==> src/rtl/cpu_pkg.sv <==
// Shared encodings for the instruction controller and datapath: opcodes, sub-ops,
// mem_cmd/ALUop/vsel codes and the controller state enum (S_HALT only with CTRL_HALT_EN).
package cpu_pkg;
  localparam logic [2:0] OP_LDR  = 3'b011;
  localparam logic [2:0] OP_STR  = 3'b100;
  localparam logic [2:0] OP_ALU  = 3'b101;
  localparam logic [2:0] OP_MOV  = 3'b110;
  localparam logic [2:0] OP_HALT = 3'b111;

  localparam logic [1:0] SUB_ADD    = 2'b00;
  localparam logic [1:0] SUB_CMP    = 2'b01;
  localparam logic [1:0] SUB_AND    = 2'b10;
  localparam logic [1:0] SUB_MVN    = 2'b11;
  localparam logic [1:0] SUB_MOVREG = 2'b00;
  localparam logic [1:0] SUB_MOVIMM = 2'b10;

  localparam logic [1:0] MCMD_NONE  = 2'b00;
  localparam logic [1:0] MCMD_READ  = 2'b01;
  localparam logic [1:0] MCMD_WRITE = 2'b10;

  localparam logic [1:0] ALU_ADD = 2'b00;
  localparam logic [1:0] ALU_CMP = 2'b01;
  localparam logic [1:0] ALU_AND = 2'b10;
  localparam logic [1:0] ALU_MVN = 2'b11;

  localparam logic [1:0] VSEL_MDATA = 2'b00;
  localparam logic [1:0] VSEL_IMM   = 2'b01;
  localparam logic [1:0] VSEL_PC    = 2'b10;
  localparam logic [1:0] VSEL_C     = 2'b11;

  typedef enum logic [4:0] {
    S_RST, S_IF1, S_IF2, S_UPDATE_PC, S_DECODE, S_WRITE_IMM,
    S_GET_A, S_GET_B, S_EXEC, S_WRITE_REG,
    S_MEM_ADDR, S_LOAD_ADDR, S_MEM_RD, S_MEM_WB,
    S_GET_RD, S_STR_DATA, S_MEM_WR
`ifdef CTRL_HALT_EN
    , S_HALT
`endif
  } state_e;
endpackage

==> src/rtl/instr_controller_if.sv <==
// Controller <-> datapath bundle: ir flows to the controller, controls flow back.
interface instr_controller_if;
  logic [15:0] ir;
  logic [2:0]  writenum, readnum;
  logic [1:0]  shift, ALUop, vsel, mem_cmd;
  logic        write, loada, loadb, loadc, loads, asel, bsel;
  logic        load_ir, load_pc, reset_pc, load_addr, addr_sel, halted;

  modport master (
    input  ir,
    output writenum, readnum, shift, ALUop, vsel, mem_cmd,
           write, loada, loadb, loadc, loads, asel, bsel,
           load_ir, load_pc, reset_pc, load_addr, addr_sel, halted
  );
  modport slave (
    output ir,
    input  writenum, readnum, shift, ALUop, vsel, mem_cmd,
           write, loada, loadb, loadc, loads, asel, bsel,
           load_ir, load_pc, reset_pc, load_addr, addr_sel, halted
  );
endinterface

==> src/rtl/instr_field_decode.sv <==
// Pure field split of the 16-bit instruction plus instruction-class flags.
module instr_field_decode
  import cpu_pkg::*;
(
  input  logic [15:0] ir_i,
  output logic [2:0]  op_o,
  output logic [1:0]  sub_o,
  output logic [2:0]  rn_o,
  output logic [2:0]  rd_o,
  output logic [2:0]  rm_o,
  output logic [1:0]  sh_o,
  output logic        is_alu_o,
  output logic        is_mem_o,
  output logic        is_halt_o
);
  assign op_o  = ir_i[15:13];
  assign sub_o = ir_i[12:11];
  assign rn_o  = ir_i[10:8];
  assign rd_o  = ir_i[7:5];
  assign sh_o  = ir_i[4:3];
  assign rm_o  = ir_i[2:0];

  // MOV imm is not counted as ALU: it writes straight from the immediate path.
  assign is_alu_o  = (op_o == OP_ALU) || (op_o == OP_MOV && sub_o == SUB_MOVREG);
  assign is_mem_o  = (op_o == OP_LDR) || (op_o == OP_STR);
  assign is_halt_o = (op_o == OP_HALT);
endmodule

==> src/rtl/instr_controller.sv <==
// Moore FSM sequencing fetch, decode and execute of the 16-bit ISA.
// Optional CTRL_HALT_EN: op=111 parks in S_HALT until reset; otherwise it is a NOP.
module instr_controller
  import cpu_pkg::*;
(
  input  logic               clk,
  input  logic               rst_n,
  instr_controller_if.master bus
);
  state_e     state_q, state_d;
  logic [2:0] op, rn, rd, rm;
  logic [1:0] sub, sh;
  logic       is_alu, is_mem, is_halt;

`ifdef CTRL_HALT_EN
  localparam state_e HALT_NEXT = S_HALT;
`else
  localparam state_e HALT_NEXT = S_IF1;
`endif

  instr_field_decode u_dec (
    .ir_i(bus.ir), .op_o(op), .sub_o(sub), .rn_o(rn), .rd_o(rd), .rm_o(rm),
    .sh_o(sh), .is_alu_o(is_alu), .is_mem_o(is_mem), .is_halt_o(is_halt)
  );

  always_ff @(posedge clk or negedge rst_n)
    if (!rst_n) state_q <= S_RST;
    else        state_q <= state_d;

  always_comb begin
    state_d       = S_IF1;
    bus.writenum  = '0;
    bus.readnum   = '0;
    bus.shift     = '0;
    bus.ALUop     = ALU_ADD;
    bus.vsel      = VSEL_MDATA;
    bus.mem_cmd   = MCMD_NONE;
    bus.write     = 1'b0;
    bus.loada     = 1'b0;
    bus.loadb     = 1'b0;
    bus.loadc     = 1'b0;
    bus.loads     = 1'b0;
    bus.asel      = 1'b0;
    bus.bsel      = 1'b0;
    bus.load_ir   = 1'b0;
    bus.load_pc   = 1'b0;
    bus.reset_pc  = 1'b0;
    bus.load_addr = 1'b0;
    bus.addr_sel  = 1'b0;
    bus.halted    = 1'b0;
    case (state_q)
      S_RST: begin
        bus.reset_pc = 1'b1;
        bus.load_pc  = 1'b1;
        state_d      = S_IF1;
      end
      S_IF1: begin
        bus.addr_sel = 1'b1;
        bus.mem_cmd  = MCMD_READ;
        state_d      = S_IF2;
      end
      S_IF2: begin
        bus.addr_sel = 1'b1;
        bus.mem_cmd  = MCMD_READ;
        bus.load_ir  = 1'b1;
        state_d      = S_UPDATE_PC;
      end
      S_UPDATE_PC: begin
        bus.load_pc = 1'b1;
        state_d     = S_DECODE;
      end
      S_DECODE: begin
        // Anything not matched below is an undefined encoding and falls back to IF1.
        if (is_halt)                                   state_d = HALT_NEXT;
        else if (op == OP_MOV && sub == SUB_MOVIMM)    state_d = S_WRITE_IMM;
        else if (is_mem)                               state_d = S_GET_A;
        else if (is_alu)
          state_d = (op == OP_MOV || sub == SUB_MVN) ? S_GET_B : S_GET_A;
      end
      S_WRITE_IMM: begin
        bus.writenum = rn;
        bus.vsel     = VSEL_IMM;
        bus.write    = 1'b1;
      end
      S_GET_A: begin
        bus.readnum = rn;
        bus.loada   = 1'b1;
        state_d     = is_mem ? S_MEM_ADDR : S_GET_B;
      end
      S_GET_B: begin
        bus.readnum = rm;
        bus.loadb   = 1'b1;
        state_d     = S_EXEC;
      end
      S_EXEC: begin
        bus.shift = sh;
        bus.ALUop = (op == OP_MOV) ? ALU_ADD : sub;
        bus.asel  = (op == OP_MOV) || (sub == SUB_MVN);
        if (op == OP_ALU && sub == SUB_CMP) begin
          bus.loads = 1'b1;
        end else begin
          bus.loadc = 1'b1;
          state_d   = S_WRITE_REG;
        end
      end
      S_WRITE_REG: begin
        bus.writenum = rd;
        bus.vsel     = VSEL_C;
        bus.write    = 1'b1;
      end
      S_MEM_ADDR: begin
        bus.bsel  = 1'b1;
        bus.loadc = 1'b1;
        state_d   = S_LOAD_ADDR;
      end
      S_LOAD_ADDR: begin
        bus.load_addr = 1'b1;
        state_d       = (op == OP_LDR) ? S_MEM_RD : S_GET_RD;
      end
      S_MEM_RD: begin
        bus.mem_cmd = MCMD_READ;
        state_d     = S_MEM_WB;
      end
      S_MEM_WB: begin
        bus.mem_cmd  = MCMD_READ;
        bus.vsel     = VSEL_MDATA;
        bus.writenum = rd;
        bus.write    = 1'b1;
      end
      S_GET_RD: begin
        bus.readnum = rd;
        bus.loadb   = 1'b1;
        state_d     = S_STR_DATA;
      end
      S_STR_DATA: begin
        bus.asel  = 1'b1;
        bus.loadc = 1'b1;
        state_d   = S_MEM_WR;
      end
      S_MEM_WR: bus.mem_cmd = MCMD_WRITE;
`ifdef CTRL_HALT_EN
      S_HALT: begin
        bus.halted = 1'b1;
        state_d    = S_HALT;
      end
`endif
      default: state_d = S_IF1;
    endcase
  end
endmodule

==> src/flat_wrapper.sv <==
// flat-port wrapper written by rule: the top's interface ports become plain ports
module instr_controller_flat import cpu_pkg::*;
  (clk, rst_n, bus_ir, bus_writenum, bus_readnum, bus_shift, bus_ALUop, bus_vsel, bus_mem_cmd, bus_write, bus_loada, bus_loadb, bus_loadc, bus_loads, bus_asel, bus_bsel, bus_load_ir, bus_load_pc, bus_reset_pc, bus_load_addr, bus_addr_sel, bus_halted);
  instr_controller_if bus_i ();
  input  logic clk;
  input  logic rst_n;
  input wire logic [$bits(bus_i.ir)-1:0] bus_ir;
  output wire logic [$bits(bus_i.writenum)-1:0] bus_writenum;
  output wire logic [$bits(bus_i.readnum)-1:0] bus_readnum;
  output wire logic [$bits(bus_i.shift)-1:0] bus_shift;
  output wire logic [$bits(bus_i.ALUop)-1:0] bus_ALUop;
  output wire logic [$bits(bus_i.vsel)-1:0] bus_vsel;
  output wire logic [$bits(bus_i.mem_cmd)-1:0] bus_mem_cmd;
  output wire logic [$bits(bus_i.write)-1:0] bus_write;
  output wire logic [$bits(bus_i.loada)-1:0] bus_loada;
  output wire logic [$bits(bus_i.loadb)-1:0] bus_loadb;
  output wire logic [$bits(bus_i.loadc)-1:0] bus_loadc;
  output wire logic [$bits(bus_i.loads)-1:0] bus_loads;
  output wire logic [$bits(bus_i.asel)-1:0] bus_asel;
  output wire logic [$bits(bus_i.bsel)-1:0] bus_bsel;
  output wire logic [$bits(bus_i.load_ir)-1:0] bus_load_ir;
  output wire logic [$bits(bus_i.load_pc)-1:0] bus_load_pc;
  output wire logic [$bits(bus_i.reset_pc)-1:0] bus_reset_pc;
  output wire logic [$bits(bus_i.load_addr)-1:0] bus_load_addr;
  output wire logic [$bits(bus_i.addr_sel)-1:0] bus_addr_sel;
  output wire logic [$bits(bus_i.halted)-1:0] bus_halted;
  assign bus_i.ir = bus_ir;
  assign bus_writenum = bus_i.writenum;
  assign bus_readnum = bus_i.readnum;
  assign bus_shift = bus_i.shift;
  assign bus_ALUop = bus_i.ALUop;
  assign bus_vsel = bus_i.vsel;
  assign bus_mem_cmd = bus_i.mem_cmd;
  assign bus_write = bus_i.write;
  assign bus_loada = bus_i.loada;
  assign bus_loadb = bus_i.loadb;
  assign bus_loadc = bus_i.loadc;
  assign bus_loads = bus_i.loads;
  assign bus_asel = bus_i.asel;
  assign bus_bsel = bus_i.bsel;
  assign bus_load_ir = bus_i.load_ir;
  assign bus_load_pc = bus_i.load_pc;
  assign bus_reset_pc = bus_i.reset_pc;
  assign bus_load_addr = bus_i.load_addr;
  assign bus_addr_sel = bus_i.addr_sel;
  assign bus_halted = bus_i.halted;
  instr_controller u_core (.clk(clk), .rst_n(rst_n), .bus(bus_i));
endmodule
==> config.mk <==
export PLATFORM = ihp-sg13g2
export DESIGN_NAME = instr_controller_flat
export DESIGN_NICKNAME = d
export VERILOG_FILES = /design/src/rtl/cpu_pkg.sv /design/src/rtl/instr_controller_if.sv /design/src/rtl/instr_field_decode.sv /design/src/rtl/instr_controller.sv /design/src/flat_wrapper.sv
export SDC_FILE = /design/constraint.sdc
export NUM_CORES = 1
export LEC_CHECK = 0
export BUFFER_PORTS_ARGS = -buffer_cell sg13g2_buf_4
export CORE_UTILIZATION = 35
export CTS_CLUSTER_SIZE = 4
export DETAILED_ROUTE_END_ITERATION = 16
export GPL_TIMING_DRIVEN = 0
export PLACE_DENSITY = 0.65
export REMOVE_ABC_BUFFERS = 1
export SLEW_MARGIN = 20
export SYNTH_ARGS = -nofsm -noshare
export SYNTH_HDL_FRONTEND = slang
export SYNTH_HIERARCHICAL = 1
export SYNTH_SLANG_ARGS = --single-unit
==> constraint.sdc <==
create_clock -name clk -period 1.1 [get_ports clk]
set_input_delay 0.11 -clock clk [delete_from_list [all_inputs] [get_ports clk]]
set_output_delay 0.11 -clock clk [all_outputs]
set_load 0.005 [all_outputs]
==> results of run 1 <==
-- report_power, final --
group / total (mW) / switching [mW] / internal, mW
clock network: 0.0998 / 0.0436 / 0.0561
logic: 1.42 / 0.620 / 0.796
registers: 0.405 / 0.0441 / 0.361
-- area by class of cell --
type	count	area, um2	share of cell area (%)
Clock inverter	1	5.443	0.2387
Timing Repair Buffer	70	948.9	41.61
Inverter	3	30.84	1.352
Sequential cell	5	254.0	11.14
Clock buffer	3	27.22	1.193
Multi-Input combinational cell	100	1007	44.15
Tie cell	1	7.258	0.3182
-- layer usage --
metal   vias up  routed length (um)  global-route usage, %
Metal5        -                   0                      0
Metal3       43                1786                  8.546
Metal4        0                 220                      0
Metal2      446                2135                  16.31
Metal1      533                   -                      -
-- critical path: stages, from the launching register on --
cell and delay [ns]:
dfrbpq_2 0.19, buf_8 0.09, inv_8 0.03, nand3b_1 0.15, nor2_2 0.14, a22oi_1 0.12
nand2_1 0.05, buf_4 0.09
-- stage by stage --
stage / cell area (um2) / worst slack (ns) / utilization (%)
5_1_grt: 2281 / -0.09789 / 59.07
2_1_floorplan: 1237 / 0.1777 / -
4_1_cts: 2083 / 0.0002891 / 53.95
6_report: 2281 / -0.001074 / 59.07
3_3_place_gp: 1862 / -0.008511 / 48.21
3_5_place_dp: 1905 / -0.1252 / 49.34
-- final timing paths --
path	slack [ns]	endpoint	cells past startpoint
max in group asynchronous	0.92	u_core/state_q[1]	1
worst max-delay path	-0.001	bus_readnum[0]	7
worst max register to register	0.08	u_core/state_q[2]	7
min in group clk	0.29	u_core/state_q[1]	4
worst min register to register	0.44	u_core/state_q[4]	3
worst min-delay path	0.16	u_core/state_q[2]	1
-- cell usage in the layout (no fill, tap or decap), drive strengths merged, types with 2 or more instances in the layout --
cell type / count
buf: 73
nor2: 16
nand2: 15
nor3: 10
nor2b: 9
or2: 7
nand2b: 7
a21oi: 6
a22oi: 6
o21ai: 6
dfrbpq: 5
nand3b: 4
and3: 4
and2: 4
inv: 4
a21o: 2
nor4: 2
-- logic make-up after synthesis --
logic type | share of synthesized area, %
and+or+nand+nor | 50.94
buffers and inverters | 16.98
other | 0.4995
AOI/OAI and AO/OA | 14.72
DFF | 16.86
-- timing repair --
action                                  in CTS  in global routing
setup buffers                                9                 15
endpoints found under the setup margin      28                 20
gates resized for setup                     20                 16
pin swaps                                    6                 15
==> impl_metrics.json, run 1 <==
{
  "synth_top_cell_by_area": "dfrbpq_1",
  "relSlewSlack_pct": 92.31,
  "hold_buffers": 0,
  "area_growth_pct": 56.93,
  "regMostFlops": "u_core/state_q",
  "grt_overflow": 0,
  "cts_htree_levels": 1,
  "largest_reg_flops": 5,
  "cp-startpoint": "u_core/state_q[4]",
  "core_area_um2": 3861,
  "dpl.cell_count": 158,
  "tightest_slew_ns": 0.1928,
  "outcome": "finished with violations",
  "worstPathMaxFanout": 6,
  "cp.arrival_ns": 0.99,
  "clock_latency_ns": 0.14,
  "hold_slack_ns": 0.1625,
  "numPortBuffers": 43,
  "route.detailed.vias_per_inst": 5.585,
  "vias": 1022,
  "grt_setup_unrepaired": "true",
  "total_power_mw": 1.921,
  "period_share_pct": 100.1,
  "drc": 0,
  "final.setup.worst_slack_ns": -0.001074,
  "dr.pass1.iters": 4,
  "yosys_warnings": 5,
  "crit_required_ns": 0.99,
  "critPathKind": "flop to output pin",
  "clk_pin_slew_ns": 0.03,
  "maxSlewViolCount": 0,
  "hold_viol_final": 0,
  "die_x_um": 99.44,
  "syn_area_um2": 1453,
  "grtUsageTotal_pct": 5.968,
  "antenna_cells": 0,
  "drt-total-wl_um": 4142,
  "rr_startpoint": "u_core/state_q[0]",
  "ys_ff_latch": 5,
  "antenna_found_initial": 0,
  "grt_start_max_net_pins": 9,
  "setup_viol": 1,
  "first_iter_violations": 80,
  "fin_setup_tns_ns": -0.001074,
  "synth.most_common_cell": "buf_1",
  "synth.area.top_cells": "dfrbpq_1, buf_1, nand2_1, nor2_1, nor2b_1",
  "cts-root-buf": "buf_2",
  "max_freq_mhz": 908.2,
  "finalClockSkew_ns": 0.00004158,
  "dp_hpwl_um": 3260,
  "row_count": 16,
  "grt_pass1_vias": 997,
  "pin_count": 45,
  "finalNonFillerCells": 183,
  "numCtsBuffers": 3,
  "postRouteAntennaNets": 0,
  "dieArea_um2": 9888,
  "die_height_um": 99.44,
  "synth_ff_type": "dfrbpq_1",
  "post_route_cells_drive_above_1_share_pct": 43.72,
  "avgRoutedWirePerCell_um": 22.63,
  "synth.distinct_cells": 29,
  "end_kind": "output pin",
  "cts_sinks": 5,
  "fillCellCount": 210,
  "final_nets": 202,
  "start_util_pct": 37.64,
  "postSynthAreaPerCell_um2": 11.18,
  "synth_top_cells_by_count": "buf_1, nand2_1, nor2_1",
  "cp-start-kind": "flop",
  "leakage_nw": 122.1,
  "yosysSeqAreaShare_pct": 16.86,
  "fin_crit_ns": 1.101,
  "irDropWorstVdd_mv": 6.283,
  "violations": "setup timing",
  "cts_tree": "done",
  "drv_fanout": 0,
  "max_cap_viol_count": 0,
  "p_per_area_nw_per_um2": 842.4,
  "clockBufferDepth": 2,
  "routabilityCongestion": 0.5225,
  "synth_top_area_share_pct": 16.86,
  "nWellTaps": 0,
  "top_regs": "u_core/state_q x5",
  "grt_pass1_wl_um": 6552,
  "synthCells": 130,
  "min_path_type": "input port to async pin"
}
(Power assumes the default switching activity.)
==> inputs of run 2 (changes only) <==
- MAX_ROUTING_LAYER: default -> Metal4
==> run 2 against run 1 <==
Against the previous run: the flow still finishes with violations (setup timing); sequential share of layout area down 0.070 points; core utilization up 0.38 points; count of clock-buffer cells in the layout unchanged; flip-flop and latch count unchanged; sequential power about the same; setup slack worse by 0.0059 ns; global-route usage up 2.3 points; die area unchanged; via count up 2.3%; maximum frequency down 0.53%; routed wire length up 4.1%; largest power group unchanged.
==> impl_metrics.json, run 2 (synthesis gave the netlist of run 1 again) <==
{
  "fin_setup_tns_ns": -0.007370,
  "hold_viol_final": 0,
  "violations": "setup timing",
  "antenna_cells": 0,
  "routabilityCongestion": 0.6514,
  "final_common_cell": "buf_4",
  "rr_startpoint": "u_core/state_q[0]",
  "switching_power_mw": 0.7230,
  "dr.pass1.iters": 4,
  "top_regs": "u_core/state_q x5",
  "grt_pass1_wl_um": 6588,
  "drt-total-wl_um": 4311,
  "first_iter_violations": 132,
  "internal_power_mw": 1.218,
  "cts_tree": "done",
  "p_seq_share_pct": 20.9,
  "wl_metal3_um": 1838,
  "final_nets": 204,
  "drc": 0,
  "drv_fanout": 0,
  "metal4_length_um": 225,
  "postRouteAntennaNets": 0,
  "maxSlewViolCount": 0,
  "post_route_cells_drive_above_1_share_pct": 43.24,
  "irDropWorstVdd_mv": 6.987,
  "grt_overflow": 0,
  "regMostFlops": "u_core/state_q",
  "leakage_nw": 121.2,
  "final_cell_mix": "buf_4, buf_1, nand2_1",
  "tightest_slew_ns": 0.1948,
  "end_kind": "output pin",
  "clk_pin_slew_ns": 0.03,
  "dieArea_um2": 9888,
  "antenna_found_initial": 0,
  "start_util_pct": 37.64,
  "crit_required_ns": 0.99,
  "numCtsBuffers": 3,
  "setup_viol": 2,
  "finalClockSkew_ns": 0.00008532,
  "largest_reg_flops": 5,
  "cp-startpoint": "u_core/state_q[0]",
  "hold_buffers": 0,
  "row_count": 16,
  "cts_htree_levels": 1,
  "finalNonFillerCells": 185,
  "relSlewSlack_pct": 92.23,
  "clockBufferDepth": 2,
  "cp-start-kind": "flop",
  "swShare_pct": 37.24,
  "vias": 1045,
  "route.detailed.vias_per_inst": 5.649,
  "die_height_um": 99.44,
  "min_path_type": "input port to async pin",
  "pin_count": 45,
  "die_x_um": 99.44,
  "cts-root-buf": "buf_2",
  "grt_start_max_net_pins": 9,
  "cts_sinks": 5,
  "avgRoutedWirePerCell_um": 23.30,
  "final.setup.worst_slack_ns": -0.006950,
  "grt_pass1_vias": 1000,
  "critPathKind": "flop to output pin",
  "max_freq_mhz": 903.4,
  "cp.arrival_ns": 1.00,
  "core_area_um2": 3861,
  "period_share_pct": 100.6,
  "nWellTaps": 0,
  "numPortBuffers": 43,
  "wl_metal2_um": 2247,
  "outcome": "finished with violations",
  "hold_slack_ns": 0.1626,
  "p_per_area_nw_per_um2": 845.8,
  "area_growth_pct": 57.93,
  "clock_power_share_pct": 5.1,
  "worstPathMaxFanout": 8,
  "dp_hpwl_um": 3260,
  "max_cap_viol_count": 0,
  "comb_power_share_pct": 74.0,
  "clock_latency_ns": 0.14,
  "grt_setup_unrepaired": "true",
  "fin_crit_ns": 1.107,
  "dpl.cell_count": 158,
  "grtUsageTotal_pct": 8.312
}
## run 2: cell count changes in the layout (fill, tap and decap cells not counted), sizes merged
cell	delta
buf	+2
## run 2: through the flow
step	util, %	setup slack, ns	total power [mW]	cell area [um2]
6_report	59.45	-0.006950	1.941	2295
5_1_grt	59.45	-0.1024	2.087	2295
4_1_cts	53.95	0.0002891	1.712	2083
3_5_place_dp	49.34	-0.1252	1.459	1905
3_3_place_gp	48.21	-0.008511	1.405	1862
2_1_floorplan	-	0.1777	0.9369	1237
## run 2: path summary, 6_finish.rpt
check,slack (ns),cells after the start,endpoint
worst min-delay path,0.16,1,u_core/state_q[2]
worst max register to register,0.06,7,u_core/state_q[2]
worst max-delay path,-0.007,6,bus_addr_sel
min in group clk,0.29,4,u_core/state_q[1]
worst min register to register,0.44,3,u_core/state_q[3]
max in group asynchronous,0.92,1,u_core/state_q[1]
## run 2: final cells by class
cell class                 instances  area [um2]
inverter                           3       30.84
clock inverter                     1       5.443
timing repair buffer              72       963.4
tie                                1       7.258
clock buffer                       3       27.22
multi-input combinational        100        1007
fill                             209        1566
sequential                         5       254.0
## run 2: worst max-delay path: stages, from the launching register on
cell	delay (ns)
dfrbpq_2	0.20
buf_8	0.08
nor2b_2	0.13
or2_1	0.10
buf_1	0.09
and3_1	0.16
buf_8	0.09
## run 2: timing repair
item / in CTS / in global routing
endpoints found under the setup margin: 28 / 20
pin swaps: 6 / 15
setup buffers: 9 / 17
gates cloned: 0 / 0
resized for setup: 20 / 16
## run 2: power by group through the flow
| stage | Combinational [mW] | Sequential [mW] | Clock [mW] |
|---|---|---|---|
| floorplan | 0.505 | 0.432 | 0 |
| global placement | 0.940 | 0.465 | 0 |
| detailed placement | 1.08 | 0.376 | 0 |
| CTS | 1.22 | 0.387 | 0.102 |
| global route | 1.56 | 0.413 | 0.112 |
| finish | 1.44 | 0.406 | 0.0997 |
## run 2: routing by layer
metal	vias to the layer above	track usage (%)	share of wire, %
Metal5	-	-	0
Metal3	40	8.508	43
Metal1	537	-	-
Metal2	468	16.36	52
Metal4	0	0	5.2
==> inputs of run 3 (changes only) <==
- CORE_AREA: default -> 18 18 81 84
- CORE_UTILIZATION: 35 -> default
- DIE_AREA: default -> 0 0 99 102
- PLACE_DENSITY: 0.65 -> 0.64
- SYNTH_HIERARCHICAL: 1 -> default
==> run 3 against run 2 <==
Against the previous run: the run now ends clean; total power is 17% lower; global-route usage is 0.97 points lower; non-clock buffer count is 4 higher; clock skew is 0.0029 ns higher; count of clock-buffer cells in the layout stayed put; first-iteration DRC count is 49% lower; setup slack better by 0.020 ns; core utilization is 4.4 points lower; register-to-register slack better by 0.08 ns; combinational power is 22% lower; highest routed layer unchanged.
==> impl_metrics.json, run 3 <==
{
  "die_height_um": 102,
  "grtUsageTotal_pct": 7.343,
  "die_x_um": 99,
  "antenna_cells": 0,
  "first_iter_violations": 67,
  "final_cell_area_um2": 2206,
  "maxSlewViolCount": 0,
  "cp_slowest_cell": "dfrbpq_2",
  "synth_top_cell_by_area": "dfrbpq_1",
  "synth.most_common_cell": "nand2_1",
  "post_dp_cell_area_um2": 1876,
  "pre_cts_ws_ns": -0.08375,
  "synthMuxAreaShare_pct": 0,
  "min_path_type": "input port to async pin",
  "crit_required_ns": 0.99,
  "antenna_found_initial": 0,
  "crit_family": "simple AND/OR/NAND/NOR gates",
  "max_cap_viol_count": 0,
  "cts_sinks": 5,
  "postRouteAntennaNets": 0,
  "synth.area.top_cells": "dfrbpq_1, nand2_1, o21ai_1, nor3_2, a22oi_1",
  "ys_ff_latch": 5,
  "finalClockSkew_ns": 0.002985,
  "leakage_nw": 131.7,
  "syn_area_um2": 1299,
  "postSynthAreaPerCell_um2": 12.26,
  "synth_comb_area_leader": "simple AND/OR/NAND/NOR gates",
  "tightest_slew_ns": 0.1702,
  "numCtsBuffers": 3,
  "max_freq_mhz": 920.2,
  "irDropWorstVdd_mv": 3.883,
  "yosys_warnings": 1,
  "cp.arrival_ns": 0.98,
  "drv_fanout": 0,
  "regMostFlops": "u_core.state_q",
  "cts_htree_levels": 1,
  "numPortBuffers": 43,
  "worstPathMaxFanout": 6,
  "largest_reg_flops": 5,
  "core_area_um2": 4010,
  "final_common_cell": "buf_4",
  "synth_top_cells_by_count": "nand2_1, o21ai_1, nor2_1",
  "period_share_pct": 98.79,
  "synth_xor_area_share_pct": 0,
  "outcome": "finished, final reports clean",
  "total_power_mw": 1.609,
  "cp-start-kind": "flop",
  "clk_pin_slew_ns": 0.04,
  "dr.pass1.iters": 4,
  "clock_latency_ns": 0.14,
  "clockBufferDepth": 2,
  "drc": 0,
  "synth_compound_area_share_pct": 20.80,
  "nWellTaps": 0,
  "dp_hpwl_um": 3124,
  "crit_buf_inv": 2,
  "synth.distinct_cells": 31,
  "top_regs": "u_core.state_q x5",
  "synth_top_area_share_pct": 18.86,
  "fillCellCount": 238,
  "grt_start_max_net_pins": 9,
  "pin_count": 45,
  "fin_crit_ns": 1.087,
  "synthCells": 106,
  "synth_ff_type": "dfrbpq_1",
  "routabilityCongestion": 0.6760,
  "final_cell_mix": "buf_4, buf_1, nand2_1",
  "grt_setup_unrepaired": "true",
  "relSlewSlack_pct": 93.21,
  "route.detailed.vias_per_inst": 5.417,
  "row_count": 17,
  "post_route_cells_drive_above_1_share_pct": 41.67,
  "drt-total-wl_um": 4109,
  "max_stage_delay_ns": 0.19,
  "critPathKind": "flop to output pin",
  "cts-root-buf": "buf_2",
  "grt_pass1_wl_um": 6091,
  "yosysSeqAreaShare_pct": 18.86,
  "start_util_pct": 32.40,
  "setup_viol": 0,
  "end_kind": "output pin",
  "grt_pass1_vias": 969,
  "hold_viol_final": 0,
  "path_cells": "buf_8, nand2b_2, nor3_2, a22oi_1, nand2_1, buf_4",
  "dieArea_um2": 10100,
  "final_nets": 199,
  "area_growth_pct": 69.83,
  "p_per_area_nw_per_um2": 729.4,
  "hold_slack_ns": 0.1645,
  "yosys.area_share.simple_pct": 50.01,
  "avgRoutedWirePerCell_um": 22.83,
  "cts_tree": "done",
  "utilization_pct": 55.02,
  "grt_overflow": 0,
  "final.setup.worst_slack_ns": 0.01328,
  "vias": 975
}
[run 3: worst reg2reg max path, stage delays in order, from the launching register on]
cell and delay (ns):
dfrbpq_2 0.19, buf_8 0.08, nand2b_2 0.15, buf_1 0.09
buf_1 0.06, nor4_1 0.15, or3_1 0.12
[run 3: routing by layer]
metal   vias to the layer above  global-route usage, %  routed length [um]
Metal5                        -                      -                   0
Metal1                      520                      -                   -
Metal3                       17                  8.213                1869
Metal2                      438                  13.59                2190
Metal4                        0                      0                  49
[run 3: where the power goes]
part	switching, mW	internal (mW)	total, mW
logic	0.498	0.630	1.13
registers	0.0377	0.342	0.379
clock network	0.0453	0.0562	0.102
total	0.581	1.03	1.61
[run 3: final cells by class]
cell class                      instances  area, um2  area share, %
Multi-Input combinational cell         90      938.0          42.52
Tie cell                                1      7.258         0.3289
Clock buffer                            3      27.22          1.234
Sequential cell                         5      254.0          11.51
Timing Repair Buffer                   76      952.6          43.17
Clock inverter                          1      5.443         0.2467
Inverter                                4      21.77         0.9868
[run 3: repair_timing]
item / in CTS / in global routing
hold buffers: 0 / 0
gates cloned: 0 / 0
setup buffers: 11 / 18
setup endpoints to repair: 25 / 19
gates resized for setup: 14 / 11
pin swaps: 4 / 14
[run 3: logic make-up after synthesis]
kind of cell / count (synthesis)
AO/OA/AOI/OAI: 26
buffers and inverters: 10
flip-flops: 5
other: 1
AND/OR/NAND/NOR: 64
[run 3: per-stage QoR]
| stage | setup TNS [ns] | cells |
|---|---|---|
| 2_1_floorplan | 0 | 100 |
| 3_3_place_gp | 0 | 143 |
| 3_5_place_dp | -0.4311 | 151 |
| 4_1_cts | 0 | 163 |
| 5_1_grt | -0.3505 | 180 |
| 6_report | 0 | 180 |
[run 3: worst paths after layout]
kind	startpoint	to	slack (ns)	cells past startpoint
max	u_core.state_q[0]	bus_readnum[0]	0.01	6
min	rst_n	u_core.state_q[3]	0.16	1
max reg2reg	u_core.state_q[0]	u_core.state_q[2]	0.14	6
min reg2reg	u_core.state_q[4]	u_core.state_q[0]	0.37	1
max in group asynchronous	rst_n	u_core.state_q[1]	0.91	1
min in group clk	bus_ir[13]	u_core.state_q[3]	0.29	4
